### config.mk
export PLATFORM = asap7
export DESIGN_NAME = inference_sequencer
export DESIGN_NICKNAME = d
export VERILOG_FILES = /design/src/rtl/inference_sequencer_pkg.sv /design/src/rtl/inference_sequencer.sv
export SDC_FILE = /design/constraint.sdc
export NUM_CORES = 1
export LEC_CHECK = 0
export ABC_AREA = 1
export BUFFER_PORTS_ARGS = -buffer_cell BUFx4_ASAP7_75t_R
export CAP_MARGIN = 20
export CORE_UTILIZATION = 50
export CORNER = TC
export DETAILED_ROUTE_END_ITERATION = 10
export HOLD_SLACK_MARGIN = 12.0
export PLACE_DENSITY_LB_ADDON = 0.15
export SYNTH_ARGS = -nofsm -noshare
export SYNTH_HDL_FRONTEND = slang
export SYNTH_SLANG_ARGS = --single-unit
### constraint.sdc
# times in ps, capacitances in fF
create_clock -name clk -period 300 [get_ports clk]
set_clock_uncertainty 5 [all_clocks]
set_input_delay 15 -clock clk [delete_from_list [all_inputs] [get_ports clk]]
set_output_delay 15 -clock clk [all_outputs]
set_load 3 [all_outputs]
### src/rtl/inference_sequencer_pkg.sv
// Shared types and default widths for the inference sequencer and the core it drives.
package inference_sequencer_pkg;

  localparam int IN_W_DEF  = 48;
  localparam int OUT_W_DEF = 16;
  localparam int TAG_W_DEF = 8;
  localparam int CNT_W_DEF = 32;

  typedef enum logic [2:0] {
    ST_CRST,
    ST_IDLE,
    ST_START,
    ST_WAIT,
    ST_HOLD
  } seq_state_e;

endpackage

### src/rtl/inference_sequencer.sv
// Runs one ap_ctrl_hs inference core a sample at a time: start/ready handshake, result
// capture, valid/ready output with the sample tag, and a watchdog that resets a hung core.
module inference_sequencer
  import inference_sequencer_pkg::*;
#(
  parameter int IN_W        = IN_W_DEF,
  parameter int OUT_W       = OUT_W_DEF,
  parameter int TAG_W       = TAG_W_DEF,
  parameter int TIMEOUT_CYC = 4096,
  parameter int RST_CYC     = 4,
  parameter int CNT_W       = CNT_W_DEF
) (
  input  logic             clk,
  input  logic             rst_n,
  input  logic [IN_W-1:0]  s_data,
  input  logic [TAG_W-1:0] s_tag,
  input  logic             s_valid,
  output logic             s_ready,
  output logic             core_rst,
  output logic             core_start,
  output logic [IN_W-1:0]  core_in,
  output logic             core_in_vld,
  input  logic             core_ready,
  input  logic             core_done,
  input  logic [OUT_W-1:0] core_out,
  input  logic             core_out_vld,
  output logic [OUT_W-1:0] m_data,
  output logic [TAG_W-1:0] m_tag,
  output logic             m_valid,
  input  logic             m_ready,
  output logic             busy,
  output logic             timeout_err,
  output logic [CNT_W-1:0] infer_cnt,
  output logic [CNT_W-1:0] timeout_cnt
);

  localparam int WD_W = (TIMEOUT_CYC > 1) ? $clog2(TIMEOUT_CYC) : 1;
  localparam int RC_W = $clog2(RST_CYC + 1);

  seq_state_e       state_q, state_d;
  logic [RC_W-1:0]  rst_cnt_q, rst_cnt_d;
  logic [WD_W-1:0]  wd_q, wd_d;
  logic [IN_W-1:0]  core_in_q, core_in_d;
  logic [TAG_W-1:0] tag_q, tag_d;
  logic [OUT_W-1:0] m_data_q, m_data_d;
  logic             seen_q, seen_d;
  logic             err_q, err_d;
  logic [CNT_W-1:0] infer_q, infer_d;
  logic [CNT_W-1:0] tmo_q, tmo_d;
  logic             active;
  logic             abort;

  assign active = (state_q == ST_START) || (state_q == ST_WAIT);

  always_comb begin
    state_d   = state_q;
    rst_cnt_d = rst_cnt_q;
    wd_d      = wd_q;
    core_in_d = core_in_q;
    tag_d     = tag_q;
    m_data_d  = m_data_q;
    seen_d    = seen_q;
    err_d     = err_q;
    infer_d   = infer_q;
    tmo_d     = tmo_q;
    abort     = 1'b0;

    case (state_q)
      ST_CRST: begin
        if (rst_cnt_q == RC_W'(RST_CYC - 1)) begin
          rst_cnt_d = '0;
          state_d   = ST_IDLE;
        end else begin
          rst_cnt_d = rst_cnt_q + RC_W'(1);
        end
      end
      ST_IDLE: begin
        if (s_valid) begin
          core_in_d = s_data;
          tag_d     = s_tag;
          seen_d    = 1'b0;
          wd_d      = '0;
          state_d   = ST_START;
        end
      end
      ST_START: begin
        if (core_ready) state_d = ST_WAIT;
      end
      ST_WAIT: begin
        if (core_done) begin
          if (seen_q || core_out_vld) begin
            if (infer_q != '1) infer_d = infer_q + CNT_W'(1);
            state_d = ST_HOLD;
          end else begin
            abort = 1'b1;
          end
        end
      end
      ST_HOLD: begin
        if (m_ready) state_d = ST_IDLE;
      end
      default: state_d = ST_CRST;
    endcase

    // Only the first result of an inference is kept; repeats from the core are ignored.
    if (active && core_out_vld && !seen_q) begin
      m_data_d = core_out;
      seen_d   = 1'b1;
    end

    if (active) begin
      wd_d = wd_q + WD_W'(1);
      if (wd_q == WD_W'(TIMEOUT_CYC - 1) && state_d != ST_HOLD) abort = 1'b1;
    end

    if (abort) begin
      err_d     = 1'b1;
      if (tmo_q != '1) tmo_d = tmo_q + CNT_W'(1);
      rst_cnt_d = '0;
      state_d   = ST_CRST;
    end
  end

  always_ff @(posedge clk) begin
    if (!rst_n) begin
      state_q   <= ST_CRST;
      rst_cnt_q <= '0;
      wd_q      <= '0;
      core_in_q <= '0;
      tag_q     <= '0;
      m_data_q  <= '0;
      seen_q    <= 1'b0;
      err_q     <= 1'b0;
      infer_q   <= '0;
      tmo_q     <= '0;
    end else begin
      state_q   <= state_d;
      rst_cnt_q <= rst_cnt_d;
      wd_q      <= wd_d;
      core_in_q <= core_in_d;
      tag_q     <= tag_d;
      m_data_q  <= m_data_d;
      seen_q    <= seen_d;
      err_q     <= err_d;
      infer_q   <= infer_d;
      tmo_q     <= tmo_d;
    end
  end

  assign s_ready     = (state_q == ST_IDLE);
  assign core_rst    = (state_q == ST_CRST);
  assign core_start  = (state_q == ST_START);
  assign core_in_vld = (state_q == ST_START);
  assign core_in     = core_in_q;
  assign m_valid     = (state_q == ST_HOLD);
  assign m_data      = m_data_q;
  assign m_tag       = tag_q;
  assign busy        = (state_q != ST_IDLE);
  assign timeout_err = err_q;
  assign infer_cnt   = infer_q;
  assign timeout_cnt = tmo_q;

endmodule

==> flow_summary.json, run 1 <==
{
  "outcome": "completed",
  "routabilityCongestion": 0.557,
  "synthCells": 1036,
  "antenna_left": 0,
  "dp_cells": 1394,
  "hold_path_class": "primary input to flop",
  "hold_viol": 0,
  "syn_area_um2": 125,
  "grt_pass1_wl_um": 5050,
  "max_clock_freq_mhz": 3420,
  "antenna_cells": 0,
  "slew_headroom_pct": 59.2,
  "start_util_pct": 50.6,
  "place.port_buffers": 221,
  "wl_m3_um": 1580,
  "clkTransAtPathRegs_ps": 18,
  "rsz0062_at_grt": "yes",
  "nFillCells": 1175,
  "final_util_pct": 73.2,
  "power_density_mw_per_mm2": 8170,
  "setup_violations": 0,
  "ys_ff_latch": 156,
  "clock-sinks": 156,
  "multi_input_area_um2": 68.9,
  "dieArea_um2": 317,
  "final_nets": 1636,
  "drcViolationCount": 0,
  "vias": 10661,
  "dp_hpwl_um": 2050,
  "post_drt_wl_per_cell_um": 1.87,
  "htreeDepth": 4,
  "seq_area_frac_synth_pct": 36.4,
  "irDropWorstVdd_mv": 5.48,
  "overflow": 0,
  "routed_wirelength_um": 3160,
  "slew_violations": 0,
  "synth.largest_area_cell": "DFFHQNx1",
  "finalCritPeriodShare_pct": 97.5,
  "groute.usage.overall_pct": 12.1,
  "areaGrowthSynthToFinish_pct": 44.5,
  "cap_violations": 0,
  "drt_iter0_markers": 195,
  "rrSetupSlack_ps": 7,
  "wl_m2_um": 1190,
  "period_needed_ps": 293,
  "die_height_um": 17.8,
  "syn_nets": 1115,
  "dr.pass1.iters": 4,
  "coreArea_um2": 247,
  "synth_cell_type_count": 26,
  "cts_root_buffer": "BUFx4",
  "worst-slew-pin-transition_ps": 131,
  "cts-buffers-inserted": 17,
  "io_pins": 222,
  "insertion_delay_ps": 85,
  "cp_max_fo": 25,
  "fp.dieW_um": 17.8,
  "layout.cells.non_filler": 1686,
  "startpoint_type": "flop",
  "layout_common_cells": "BUFx2, BUFx4, OA21x2, INVx1, DFFHQNx1",
  "drive_above_1_share_pct": 53.4,
  "syn_area_per_cell_um2": 0.121,
  "regArea_um2": 45.5,
  "layout_commonest_cell": "BUFx2",
  "grt_pass1_vias": 10361,
  "finalSetupTns_ps": 0,
  "yosysWarnings": 1,
  "rows": 58,
  "end_kind": "flop",
  "synth_top_area_share_pct": 36.4,
  "tritoncts": "built",
  "wl_m4_um": 256,
  "cts_buffer_depth": 2,
  "yosys-top-cells-area": "DFFHQNx1, OA21x2, NAND2x1, NOR2x1, INVx1",
  "required_ps": 366,
  "power.leakage_uw": 0.194,
  "worstPathArrival_ps": 359,
  "grt_max_degree": 58,
  "crit_type": "flop to flop",
  "drt-vias-per-instance": 6.32
}
==> cell usage after synthesis (all sizes together) <==
master	number
NAND2	147
NOR3	13
OAI21	25
AO21	16
AND2	26
INV	175
OR4	1
AND4	5
AOI21	48
AO32	1
OR3	8
AOI211	4
AND3	22
NOR2	128
NAND3	22
OA21	167
XOR2	23
BUF	45
OA211	4
DFFHQN	156
==> final cells by class <==
class,instances,area share (%)
inverter,175,4.31
tap,116,1.87
sequential,156,25.2
clock buffer,21,2.50
multi-input combinational,660,38.2
timing repair buffer,547,26.9
clock inverter,11,1.08
==> power breakdown <==
group / internal (uW) / total, uW / switching, uW
sequential: 639 / 645 / 5.46
clock: 343 / 625 / 281
combinational: 122 / 207 / 84.8
total: 1100 / 1480 / 372
==> final timing paths <==
path,from,endpoint,cells after the start
worst max-delay path,infer_cnt[4],infer_cnt[23],9
worst min-delay path,core_out_vld,state_q[2],5
worst max register to register,infer_cnt[4],infer_cnt[23],9
worst min register to register,timeout_cnt[31],timeout_cnt[31],1
==> metal layers <==
layer / part of all wire [%] / track usage, %
M7: 0 / 0
M6: 0 / 0
M5: 4.0 / 3.60
M4: 8.1 / 3.13
M3: 50 / 25.4
M2: 38 / 26.8
==> repair_timing <==
item / CTS / global route
resized for setup: 1 / 10
endpoints found under the setup margin: 2 / 43
setup buffers: 1 / 10
hold endpoints to repair: 83 / 0
pin swaps: 0 / 8
hold buffers: 249 / 0
==> cell families after synthesis <==
| kind of cell | Yosys count | share of synthesized area, % |
|---|---|---|
| simple gates | 372 | 29.0 |
| compound gates | 265 | 22.6 |
| buf+inv | 220 | 9.08 |
| flops | 156 | 36.4 |
| xor+xnor | 23 | 2.95 |
==> metrics by stage <==
stage          power (uW)  area (um^2)  setup WS, ps  hold slack, ps
6_report             1480          181          7.37            16.9
5_1_grt              1510          181         -2.44            15.1
4_1_cts              1480          179         0.878            15.4
3_5_place_dp          816          155          3.45            44.9
3_3_place_gp          815          155          4.20            44.8
2_1_floorplan         756          126         -19.4            19.6
==> flip-flops by register name, summed over array words and instances (netlist names) <==
register / count
state_q: 3
core_in: 48
timeout_cnt: 32
timeout_err: 1
m_data: 16
infer_cnt: 32
seen_q: 1
rst_cnt_q: 3
m_tag: 8
wd_q: 12
==> worst max-delay path, stage by stage, from the launching register on <==
cell and delay [ps]:
DFFHQNx1 62, NOR2x1 25, NAND2x1 23, NOR2x2 25, NAND2x2 22, OAI21x1 17
BUFx10 38, OAI21x1 15, AND2x2 22, AND2x2 20
No activity file was read; power rests on OpenSTA's default activity.
==> run 2: changes to the inputs <==
--- a/config.mk
+++ b/config.mk
@@ -5,10 +5,9 @@
 export SDC_FILE = /design/constraint.sdc
 export NUM_CORES = 1
 export LEC_CHECK = 0
-export ABC_AREA = 1
 export BUFFER_PORTS_ARGS = -buffer_cell BUFx4_ASAP7_75t_R
 export CAP_MARGIN = 20
-export CORE_UTILIZATION = 50
+export CORE_UTILIZATION = 49
 export CORNER = TC
 export DETAILED_ROUTE_END_ITERATION = 10
 export HOLD_SLACK_MARGIN = 12.0
==> run 2 against run 1 <==
  * The flow now finishes with violations (negative setup slack)
  * Total power down 5.3%
  * Critical path depth decreased by 1
  * Non-clock buffer count down 7
  * Synthesized area is 16% lower
  * Clock power is 10% lower
  * Register-to-register slack got worse by 40 ps
  * Worst setup slack worse by 40 ps
  * Sequential share of layout area up 3.5 points
  * Largest cell class unchanged
  * Largest power group unchanged
==> flow_summary.json, run 2 <==
{
  "ys.flop_type": "DFFHQNx1",
  "cts_buffer_depth": 2,
  "syn_nets": 918,
  "drt-vias-per-instance": 6.53,
  "outcome": "finished, violations left",
  "drcViolationCount": 0,
  "worst-slew-pin-transition_ps": 152,
  "synth_common_cells": "INVx1, DFFHQNx1, OA211x2",
  "insertion_delay_ps": 84,
  "groute.usage.overall_pct": 11.4,
  "htreeDepth": 4,
  "cts_root_buffer": "BUFx4",
  "required_ps": 365,
  "tritoncts": "built",
  "dr.pass1.iters": 4,
  "yosys-top-cells-area": "DFFHQNx1, OA211x2, INVx1, OR2x2, OAI21x1",
  "drt_iter0_markers": 131,
  "synth_top_area_share_pct": 43.3,
  "holdWs_ps": 16.2,
  "worstPathArrival_ps": 398,
  "dieArea_um2": 277,
  "overflow": 0,
  "grt_pass1_vias": 8963,
  "cap_violations": 0,
  "violations": "negative setup slack",
  "top_usage_layer": "M2",
  "power.leakage_uw": 0.192,
  "cts-buffers-inserted": 17,
  "synthCells": 839,
  "ys_ff_latch": 156,
  "antenna_cells": 0,
  "vias": 9556,
  "finalCritPeriodShare_pct": 111,
  "syn_area_per_cell_um2": 0.125,
  "yosysWarnings": 1,
  "die_height_um": 16.6,
  "place.port_buffers": 221,
  "use_m3_pct": 23.0,
  "post_drt_wl_per_cell_um": 1.82,
  "final_util_pct": 76.0,
  "routabilityCongestion": 0.550,
  "slew_violations": 0,
  "cp_max_fo": 6,
  "irDropWorstVdd_mv": 4.08,
  "power_density_mw_per_mm2": 8810,
  "hold_path_class": "primary input to flop",
  "synth.largest_area_cell": "DFFHQNx1",
  "syn_area_um2": 105,
  "io_pins": 222,
  "drive_above_1_share_pct": 60.2,
  "finalSetupTns_ps": -1272,
  "rows": 53,
  "coreArea_um2": 209,
  "start_util_pct": 50.4,
  "m4_usage_pct": 2.80,
  "dp_hpwl_um": 1710,
  "dp_slack_ps": -40.7,
  "grt_max_degree": 98,
  "largest_reg_flops": 48,
  "antenna_left": 0,
  "setup_violations": 62,
  "clock-sinks": 156,
  "end_kind": "flop",
  "layout_common_cells": "BUFx4, BUFx2, INVx1, DFFHQNx1, BUFx3",
  "areaGrowthSynthToFinish_pct": 50.9,
  "async_flop_share_pct": 0,
  "routed_wirelength_um": 2660,
  "setup_slack_ps": -32.8,
  "hold_viol": 0,
  "rsz0062_at_grt": "yes",
  "clkTransAtPathRegs_ps": 16,
  "startpoint_type": "flop",
  "final_nets": 1424,
  "slew_headroom_pct": 52.4,
  "grt_pass1_wl_um": 4240,
  "crit_type": "flop to flop",
  "seq_area_frac_synth_pct": 43.3,
  "yosysMostFrequentCell": "INVx1",
  "m2_usage_pct": 25.9,
  "synth_cell_type_count": 33,
  "max_clock_freq_mhz": 3000,
  "period_needed_ps": 333,
  "layout_commonest_cell": "BUFx4",
  "fp.dieW_um": 16.6
}
-- run 2: through the flow --
step           instances  instance area [um^2]  total power [uW]
2_1_floorplan        839                   106               754
3_3_place_gp        1230                   138               814
3_5_place_dp        1230                   138               815
4_1_cts             1455                   158              1400
5_1_grt             1464                   159              1430
6_report            1464                   159              1400
-- run 2: critical path, cell delays in order, from the launching register on --
cell,delay [ps]
DFFHQNx1,54
OR4x2,50
OR3x1,39
BUFx3,24
OR4x1,39
OAI21x1,27
BUFx6f,33
OR2x2,22
AND3x1,24
-- run 2: logic make-up (layout without fill, tap and decap cells) --
logic type                after synthesis  count (layout)  share of synthesized area [%]
xor gates and xnor gates               10              10                           1.55
buffers and inverters                 211             730                           10.5
AOI/OAI and AO/OA                     195             195                           21.1
DFF                                   156             156                           43.3
and+or+nand+nor                       267             267                           23.5
-- run 2: layer usage --
metal / routed length, um / part of all wire [%] / vias to the layer above
M7: 0 / 0 / -
M6: 0 / 0 / 0
M5: 122 / 4.6 / 0
M4: 223 / 8.4 / 141
M3: 1310 / 49 / 582
M2: 1010 / 38 / 5006
M1: - / - / 3827
-- run 2: cell type report --
type,instances,area (um^2)
repair buffers,540,48.8
fillers,984,50.0
clock buffers,21,4.16
flip-flops and latches,156,45.5
multi-input cells,472,49.0
clock inverters,11,1.21
inverters,158,6.93
well taps,106,3.09
-- run 2: path summary, 6_finish.rpt --
| path | slack, ps | startpoint | to | depth (start not counted) |
|---|---|---|---|---|
| worst min register to register | 54 | timeout_cnt[31] | timeout_cnt[31] | 1 |
| worst max register to register | -33 | timeout_cnt[7] | timeout_cnt[22] | 8 |
| worst min-delay path | 16 | rst_n | timeout_cnt[10] | 4 |
| worst max-delay path | -33 | timeout_cnt[7] | timeout_cnt[22] | 8 |
-- run 2: what timing repair did --
action,4_1_cts,5_1_grt
setup buffers,12,7
resized for setup,9,6
endpoints found under the setup margin,64,94
cloned,3,1
hold buffers,178,1
pin swaps,37,19
endpoints found under the hold margin,108,1
-- run 2: power breakdown --
group	internal [uW]	total, uW	switching [uW]
clock network	305	560	255
registers	646	653	6.73
logic	109	186	76.0
total	1060	1400	337
==> run 3: changes to the inputs <==
--- a/config.mk
+++ b/config.mk
@@ -9,6 +9,7 @@
 export CAP_MARGIN = 20
 export CORE_UTILIZATION = 49
 export CORNER = TC
+export CTS_BUF_LIST = BUFx16f_ASAP7_75t_R
 export DETAILED_ROUTE_END_ITERATION = 10
 export HOLD_SLACK_MARGIN = 12.0
 export PLACE_DENSITY_LB_ADDON = 0.15
==> run 3 against run 2 <==
  * The flow still finishes with violations (negative setup slack)
  * Critical path depth unchanged
  * Maximum frequency decreased by 0.26%
  * Clock power increased by 27%
  * Via count decreased by 6.5%
  * Sequential power increased by 0.6%
  * Largest cell class unchanged
==> flow_summary.json, run 3 (same netlist as run 2, synthesis figures left out) <==
{
  "slowest_delay_ps": 52,
  "setup_slack_ps": -33.7,
  "finalCritPeriodShare_pct": 111,
  "slew_violations": 0,
  "fp.dieW_um": 16.6,
  "hold_path_class": "primary input to flop",
  "start_util_pct": 50.4,
  "required_ps": 339,
  "startpoint_type": "flop",
  "htreeDepth": 4,
  "routabilityCongestion": 0.550,
  "clock-sinks": 156,
  "dr.pass1.iters": 4,
  "final_util_pct": 73.9,
  "io_pins": 222,
  "whs_endpoint": "core_in[20]",
  "drive_above_1_share_pct": 57.4,
  "hold_depth": 3,
  "power_density_mw_per_mm2": 9940,
  "hold_viol": 0,
  "power.leakage_uw": 0.189,
  "overflow": 0,
  "die_height_um": 16.6,
  "drt_iter0_markers": 127,
  "rrSetupSlack_ps": -34,
  "violations": "negative setup slack",
  "drt-vias-per-instance": 6.50,
  "finalSetupTns_ps": -1280,
  "irDropWorstVdd_mv": 5.82,
  "clkTransAtPathRegs_ps": 12,
  "holdWs_ps": 14.4,
  "cp_cell_sequence": "OR4x2 > OR3x1 > BUFx3 > OR4x1 > OAI21x1 > BUFx6f > OR2x2 > AND3x1",
  "rr_startpoint": "timeout_cnt[7]",
  "worst-slew-pin-transition_ps": 238,
  "worstPathArrival_ps": 373,
  "layout_commonest_cell": "BUFx4",
  "post_drt_wl_per_cell_um": 1.79,
  "outcome": "finished, violations left",
  "crit_type": "flop to flop",
  "tritoncts": "built",
  "cpMaxStageDelayCell": "DFFHQNx1",
  "coreArea_um2": 209,
  "cp_max_fo": 6,
  "cap_violations": 0,
  "period_needed_ps": 334,
  "rows": 53,
  "rsz0062_at_grt": "yes",
  "rr_worst_depth": 8,
  "routed_wirelength_um": 2460,
  "max_clock_freq_mhz": 3000,
  "areaGrowthSynthToFinish_pct": 46.7,
  "setup_violations": 62,
  "dp_hpwl_um": 1710,
  "min_from": "s_data[20]",
  "final_nets": 1335,
  "slew_headroom_pct": 25.7,
  "grt_pass1_vias": 8428,
  "antenna_cells": 0,
  "drcViolationCount": 0,
  "grt_max_degree": 98,
  "largest_reg_flops": 48,
  "antenna_left": 0,
  "cts-buffers-inserted": 17,
  "cts_buffer_depth": 2,
  "place.port_buffers": 221,
  "cts_root_buffer": "BUFx16f",
  "end_kind": "flop",
  "groute.usage.overall_pct": 10.6,
  "dieArea_um2": 277,
  "grt_pass1_wl_um": 3960,
  "insertion_delay_ps": 60,
  "rr_endpoint": "timeout_cnt[22]",
  "vias": 8939,
  "layout_common_cells": "BUFx4, INVx1, DFFHQNx1, BUFx3, OA211x2"
}
-- run 3: cell count changes in the layout (fill, tap and decap cells not counted), sizes merged --
cell | before | now
AO21 | 22 | 23
BUF | 561 | 467
INV | 168 | 171
OA21 | 12 | 13
-- run 3: layout make-up --
class | instances | area (um^2)
clock inverter | 14 | 1.36
inverter | 158 | 6.93
multi-input combinational | 474 | 49.4
timing repair buffer | 449 | 42.2
tap | 106 | 3.09
fill | 1024 | 54.4
sequential | 156 | 45.5
clock buffer | 18 | 5.77
-- run 3: worst max-delay path by stage --
stage	startpoint	to	depth (start not counted)
4_1_cts	infer_cnt[0]	infer_cnt[26]	6
6_report	timeout_cnt[7]	timeout_cnt[22]	8
2_1_floorplan	timeout_cnt[2]	timeout_cnt[29]	8
5_1_grt	timeout_cnt[7]	timeout_cnt[4]	8
3_3_place_gp	infer_cnt[4]	infer_cnt[28]	6
3_5_place_dp	infer_cnt[4]	infer_cnt[30]	6
-- run 3: where the power goes --
part,internal [uW],switching (uW)
logic,94.4,68.9
registers,651,6.58
clock network,430,283
-- run 3: per-layer routing --
layer | vias up | wire length, um | global-route usage, %
M1 | 3652 | - | -
M2 | 4640 | 983 | 25.0
M3 | 518 | 1180 | 20.7
M4 | 129 | 200 | 2.84
M5 | 0 | 100 | 3.50
M6 | 0 | 0 | 0
M7 | - | 0 | 0
-- run 3: repair_timing --
action / CTS / global route
endpoints found under the setup margin: 64 / 81
hold buffers: 86 / 3
gates cloned: 4 / 2
endpoints found under the hold margin: 69 / 3
setup buffers: 13 / 5
resized for setup: 9 / 9
pin swaps: 37 / 25
-- run 3: worst max-delay path: cells and delay by family, from the launching register on --
family / cells / cell delay, ps
AOI/OAI and AO/OA: 1 / 28
and+or+nand+nor: 5 / 174
buffers and inverters: 2 / 57
DFF: 1 / 52
-- run 3: through the flow --
stage | power (uW) | area (um^2) | worst slack [ps] | std cells
final | 1530 | 154 | -33.7 | 1375
after global routing | 1570 | 154 | -38.3 | 1375
after CTS | 1540 | 153 | -35.7 | 1365
after detailed placement | 815 | 138 | -40.7 | 1230
after global placement | 814 | 138 | -40.1 | 1230
after floorplan | 754 | 106 | -54.2 | 839
